--- config.mk ---
export PLATFORM = ihp-sg13g2
export DESIGN_NAME = config_frame_loader
export DESIGN_NICKNAME = d
export VERILOG_FILES = /design/src/rtl/fabric_cfg_pkg.sv /design/src/rtl/frame_strobe_decoder.sv /design/src/rtl/config_frame_loader.sv
export SDC_FILE = /design/constraint.sdc
export NUM_CORES = 1
export LEC_CHECK = 0
export BUFFER_PORTS_ARGS = -buffer_cell sg13g2_buf_2
export CORE_ASPECT_RATIO = 1.1
export CORE_MARGIN = 30
export CORE_UTILIZATION = 35
export DETAILED_ROUTE_END_ITERATION = 8
export GPL_TIMING_DRIVEN = 0
export PLACE_DENSITY = 0.62
export SETUP_SLACK_MARGIN = 0.02
export SLEW_MARGIN = 20
export SYNTH_ARGS = -nofsm -noshare
export SYNTH_HDL_FRONTEND = slang
export SYNTH_SLANG_ARGS = --single-unit
--- constraint.sdc ---
create_clock -name CLK -period 1.3 [get_ports CLK]
set_input_delay 0.065 -clock CLK [delete_from_list [all_inputs] [get_ports CLK]]
set_output_delay 0.065 -clock CLK [all_outputs]
set_load 0.02 [all_outputs]
--- src/rtl/fabric_cfg_pkg.sv ---
// Shared constants, header field positions and FSM state encoding for the config frame loader.
package fabric_cfg_pkg;

  localparam int unsigned WORD_W = 32;
  localparam int unsigned IDX_W  = 8;

  localparam logic [WORD_W-1:0] SYNC_WORD = 32'hFAB0_FAB1;

  localparam int unsigned END_BIT = 31;
  localparam int unsigned COL_MSB = 15;
  localparam int unsigned COL_LSB = 8;
  localparam int unsigned FRM_MSB = 7;
  localparam int unsigned FRM_LSB = 0;

  typedef enum logic [2:0] {
    IDLE,
    HDR,
    DATA,
    STROBE,
    HOLD,
    CHK
  } cfg_state_e;

endpackage

--- src/rtl/frame_strobe_decoder.sv ---
// Combinational (col, frame, en) -> one-hot latch enable, bit col*MAX_FRAMES+frame.
module frame_strobe_decoder
  import fabric_cfg_pkg::*;
#(
  parameter int unsigned NUM_COLUMNS = 4,
  parameter int unsigned MAX_FRAMES  = 20
) (
  input  logic [IDX_W-1:0]                    col,
  input  logic [IDX_W-1:0]                    frame,
  input  logic                                en,
  output logic [NUM_COLUMNS*MAX_FRAMES-1:0]   strobe_c
);

  // Each output bit matches exactly one (column, frame) pair, so the result is one-hot or zero.
  for (genvar i = 0; i < NUM_COLUMNS * MAX_FRAMES; i++) begin : g_bit
    assign strobe_c[i] = en
                       && (col   == IDX_W'(i / MAX_FRAMES))
                       && (frame == IDX_W'(i % MAX_FRAMES));
  end

endmodule

--- src/rtl/config_frame_loader.sv ---
// Config frame loader: SYNC/header/data word stream -> FrameData + one-hot FrameStrobe pulses.
// Optional trailing checksum word enabled by defining CFG_CHECKSUM_EN.
module config_frame_loader
  import fabric_cfg_pkg::*;
#(
  parameter int unsigned NUM_ROWS      = 4,
  parameter int unsigned NUM_COLUMNS   = 4,
  parameter int unsigned MAX_FRAMES    = 20,
  parameter int unsigned STROBE_CYCLES = 2
) (
  input  logic                                CLK,
  input  logic                                RST,
  input  logic [WORD_W-1:0]                   s_data,
  input  logic                                s_valid,
  output logic                                s_ready,
  output logic [NUM_ROWS*WORD_W-1:0]          FrameData,
  output logic [NUM_COLUMNS*MAX_FRAMES-1:0]   FrameStrobe,
  output logic                                cfg_busy,
  output logic                                cfg_done,
  output logic                                cfg_error
);

  localparam int unsigned ROW_W  = (NUM_ROWS > 1) ? $clog2(NUM_ROWS) : 1;
  localparam int unsigned STRB_W = $clog2(STROBE_CYCLES) + 1;

  cfg_state_e               state_q;
  logic [IDX_W-1:0]         col_q;
  logic [IDX_W-1:0]         frm_q;
  logic                     frame_ok_q;
  logic [ROW_W-1:0]         row_cnt_q;
  logic [STRB_W-1:0]        strb_cnt_q;
`ifdef CFG_CHECKSUM_EN
  logic [WORD_W-1:0]        sum_q;
`endif

  logic                                hs_c;
  logic                                hdr_ok_c;
  logic [NUM_COLUMNS*MAX_FRAMES-1:0]   strobe_dec_c;

  // Word transfer and header range check.
  assign hs_c     = s_valid & s_ready;
  assign hdr_ok_c = (32'(s_data[COL_MSB:COL_LSB]) < NUM_COLUMNS)
                 && (32'(s_data[FRM_MSB:FRM_LSB]) < MAX_FRAMES);

  // Decode the latched target of the current frame.
  frame_strobe_decoder #(
    .NUM_COLUMNS (NUM_COLUMNS),
    .MAX_FRAMES  (MAX_FRAMES)
  ) u_dec (
    .col      (col_q),
    .frame    (frm_q),
    .en       (frame_ok_q),
    .strobe_c (strobe_dec_c)
  );

  // Session FSM with counters, frame data registers and registered outputs.
  always_ff @(posedge CLK) begin
    if (RST) begin
      state_q     <= IDLE;
      col_q       <= '0;
      frm_q       <= '0;
      frame_ok_q  <= 1'b0;
      row_cnt_q   <= '0;
      strb_cnt_q  <= '0;
      s_ready     <= 1'b0;
      FrameData   <= '0;
      FrameStrobe <= '0;
      cfg_busy    <= 1'b0;
      cfg_done    <= 1'b0;
      cfg_error   <= 1'b0;
`ifdef CFG_CHECKSUM_EN
      sum_q       <= '0;
`endif
    end else begin
      cfg_done <= 1'b0;
      case (state_q)
        IDLE: begin
          s_ready <= 1'b1;
          if (hs_c && (s_data == SYNC_WORD)) begin
            cfg_error <= 1'b0;
            cfg_busy  <= 1'b1;
            state_q   <= HDR;
`ifdef CFG_CHECKSUM_EN
            sum_q     <= '0;
`endif
          end
        end
        HDR: begin
          if (hs_c) begin
            if (s_data[END_BIT]) begin
`ifdef CFG_CHECKSUM_EN
              state_q  <= CHK;
`else
              cfg_done <= 1'b1;
              cfg_busy <= 1'b0;
              state_q  <= IDLE;
`endif
            end else begin
              col_q      <= s_data[COL_MSB:COL_LSB];
              frm_q      <= s_data[FRM_MSB:FRM_LSB];
              frame_ok_q <= hdr_ok_c;
              row_cnt_q  <= '0;
              state_q    <= DATA;
              if (!hdr_ok_c) cfg_error <= 1'b1;
            end
          end
        end
        DATA: begin
          if (hs_c) begin
            if (frame_ok_q) begin
              for (int unsigned r = 0; r < NUM_ROWS; r++) begin
                if (row_cnt_q == ROW_W'(r)) FrameData[r*WORD_W +: WORD_W] <= s_data;
              end
            end
`ifdef CFG_CHECKSUM_EN
            sum_q <= sum_q + s_data;
`endif
            if (row_cnt_q == ROW_W'(NUM_ROWS - 1)) begin
              if (frame_ok_q) begin
                FrameStrobe <= strobe_dec_c;
                strb_cnt_q  <= '0;
                s_ready     <= 1'b0;
                state_q     <= STROBE;
              end else begin
                state_q     <= HDR;
              end
            end else begin
              row_cnt_q <= row_cnt_q + 1'b1;
            end
          end
        end
        STROBE: begin
          if (strb_cnt_q == STRB_W'(STROBE_CYCLES - 1)) begin
            FrameStrobe <= '0;
            state_q     <= HOLD;
          end else begin
            strb_cnt_q  <= strb_cnt_q + 1'b1;
          end
        end
        HOLD: begin
          s_ready <= 1'b1;
          state_q <= HDR;
        end
`ifdef CFG_CHECKSUM_EN
        CHK: begin
          if (hs_c) begin
            if (s_data != sum_q) cfg_error <= 1'b1;
            cfg_done <= 1'b1;
            cfg_busy <= 1'b0;
            state_q  <= IDLE;
          end
        end
`endif
        default: begin
          FrameStrobe <= '0;
          cfg_busy    <= 1'b0;
          s_ready     <= 1'b1;
          state_q     <= IDLE;
        end
      endcase
    end
  end

endmodule

==> run summary <==
DR iter-0 viols - 467
Crit Path Class - input pin to flop
Internal - 14,100 uW
Register area share after synthesis - 57.5%
CP required - 1.44 ns
Clk_skew - 0.00891 ns
Num CTS Buffers - 39
Share of layout cells above drive strength 1 - 39.6%
H-tree Lvls - 3
I/O pin count - 247
DR DRC count - 0
CP Capture Type - flop
Die H - 311 um
Pwr per Cell Area - 578 mW/mm2
Leakage - 1.97 uW
NetSw - 2570 uW
Worst Path Arrival - 1.45 ns
Register bit total from synthesis - 236
Logic pwr share - 3.0%
Initial antenna violation count - 0
Final Hold Fails - 0
Worst VDD drop - 0.0130 V
Hpwl dp - 44.9 mm
Mapped Cells - 1,080
Pin count of the biggest net entering global routing - 9
First-pass GRT wire length - 82.5 mm
DR vias - 9,450
Max-cap violations - 0
Hold Slack - 0.0335 ns
Wire length per cell - 33.0 um
Clock Latency Late Sink - 0.29 ns
HP Class - input pin to flop
Via density - 5.42
Setup ws final - -0.00544 ns
Slew Limit Headroom - 85.5%
Power after layout - 16,700 uW
Post-synthesis average cell area - 18.6 um2
TritonCTS Sinks - 236
GR Overflow Total - 0
Layout net count - 1,776
Sequential share of power - 59.1%
Final ANT Viol Nets - 0
Tcrit/Tclk final - 100%
Worst-margin pin slew - 0.363 ns
Clock network power share - 38.0%
Tap Cells - 0
CTS tree - built
Cell row count - 66
Max-fanout violation count - 0
Area delta synth->final - 43.5%
Core Box Area - 0.0569 mm2
GRT Total Usage - 8.19%
Crit path launch type - input pin
Yosys warns - 1
Mapped cell area - 0.0201 mm2
PortBufs - 232
Setup-failing EPs final - 1
Slew Limit Fails - 0
CTS Buffer Depth - 3
Max Clk Rate - 766 MHz
Violated checks - negative setup slack
GP Congestion - 0.575
Clock transition at path regs - 0.03 ns
Synth unique cells - 34
Starting Density - 35.3%
Number of global-route vias before repair - 10,063
Final wirelength - 57.5 mm
DIE AREA - 0.0898 mm2
Crit Path Max Fanout - 5
Utilization after layout - 50.7%
Root Buffer - buf_8
DR pass1 iterations - 4
Tmin final - 1.31 ns
Sw Share - 15.5%
RSZ-0062 raised after global routing - yes
Die X - 288 um
N_diodes - 0
Status - complete, but fails checks
## power groups by stage
stage,clock (uW),sequential (uW),combinational (uW)
6_report,6330,9840,493
2_1_floorplan,0,9920,204
3_3_place_gp,0,9920,351
4_1_cts,6390,9840,447
3_5_place_dp,0,9920,377
5_1_grt,6670,9830,543
## layout make-up
class | count | area, um2
timing repair buffer | 390 | 4770
fill | 3212 | 28000
multi-input combinational | 720 | 7310
clock buffer | 41 | 1660
buffer | 106 | 1730
clock inverter | 1 | 10.9
sequential | 236 | 11600
tie | 236 | 1710
inverter | 12 | 67.1
## final timing paths
path / startpoint / to / slack [ns] / cells after the start
hold reg to reg: FrameStrobe[28] / FrameStrobe[28] / 0.28 / 2
setup / recovery: s_data[24] / state_q[0] / -0.005 / 6
hold / removal: s_data[8] / FrameData[8] / 0.03 / 3
setup reg to reg: state_q[2] / FrameData[123] / 0.03 / 10
## cell usage in the layout (no fill, tap or decap), types with 10 or more instances in the layout
cell / count
a21oi_1: 31
a21oi_2: 120
buf_1: 80
buf_16: 58
buf_2: 266
buf_4: 43
buf_8: 62
dfrbpq_1: 231
dlygate4sd3_1: 28
inv_1: 11
nand2_1: 186
nand2_2: 120
nand2b_1: 10
nand3_1: 89
nand4_1: 12
nor3_1: 11
o21ai_1: 86
tiehi: 236
## repair_timing
action,in CTS,in global routing
gates resized for setup,164,113
pin swaps,22,58
setup buffers,31,30
endpoints found under the setup margin,229,195
hold buffers,28,0
endpoints found under the hold margin,110,0
## metal layers
layer | up-vias | track usage (%) | wire length (um)
Metal4 | 0 | 0.0897 | 1090
Metal2 | 4395 | 19.3 | 29500
Metal1 | 4915 | - | -
Metal3 | 140 | 13.9 | 26900
Metal5 | - | 0 | 0
## cell usage after synthesis
cell / n / area, um2
mux2_1: 1 / 18.1
nor3_2: 1 / 16.3
dfrbpq_1: 236 / 11600
inv_1: 12 / 65.3
nor3_1: 11 / 99.8
and2_1: 1 / 9.07
buf_2: 18 / 163
nor4_1: 8 / 87.1
a21oi_1: 31 / 281
nand3_1: 89 / 807
buf_1: 58 / 421
nor4_2: 4 / 87.1
or2_1: 1 / 9.07
buf_4: 17 / 247
nor2_1: 9 / 65.3
buf_16: 2 / 90.7
and3_1: 2 / 25.4
nand2b_2: 2 / 29.0
tiehi: 1 / 7.26
buf_8: 16 / 377
and4_1: 1 / 14.5
nor2b_1: 4 / 36.3
nand2b_1: 10 / 90.7
nand4_1: 12 / 131
a21o_1: 3 / 38.1
or4_1: 7 / 102
o21ai_1: 86 / 780
a221oi_1: 5 / 72.6
a21oi_2: 120 / 1740
or3_1: 3 / 38.1
nand2_1: 216 / 1570
nand3b_1: 2 / 25.4
nand2_2: 90 / 980
nor2_2: 1 / 10.9
## critical path: stages
cell,delay (ns)
dlygate4sd3_1,0.37
buf_2,0.12
nand2b_1,0.12
nor4_1,0.27
nand4_1,0.29
a221oi_1,0.20
## sequential cells by signal, indices dropped and copies added (netlist names)
| name | count |
|---|---|
| row_cnt_q | 2 |
| state_q | 3 |
| frm_q | 8 |
| frame_ok_q | 1 |
| cfg_busy | 1 |
| cfg_done | 1 |
| FrameData | 128 |
| FrameStrobe | 80 |
| strb_cnt_q | 2 |
| col_q | 8 |
| s_ready | 1 |
| cfg_error | 1 |
## cell families (layout without fill, tap and decap cells)
| family | Yosys count | count (layout) | share of synthesized area, % |
|---|---|---|---|
| mux | 1 | 1 | 0.0903 |
| flops | 236 | 236 | 57.5 |
| buf+inv | 123 | 550 | 6.79 |
| other cells | 1 | 236 | 0.0361 |
| compound gates | 245 | 245 | 14.5 |
| simple gates | 474 | 474 | 21.1 |
## metrics by stage
stage	TNS, ns	std cells	setup WS (ns)	instance area, um2
after detailed placement	-123.18	1617	-0.886	24400
after global placement	-31.74	1547	-0.262	23900
after floorplan	0	1315	0.0587	21800
after global routing	-0.598	1742	-0.0591	28800
final	-0.00544	1742	-0.00544	28800
after CTS	0	1713	0.00168	27600
Power figures use the tool's default switching activity.
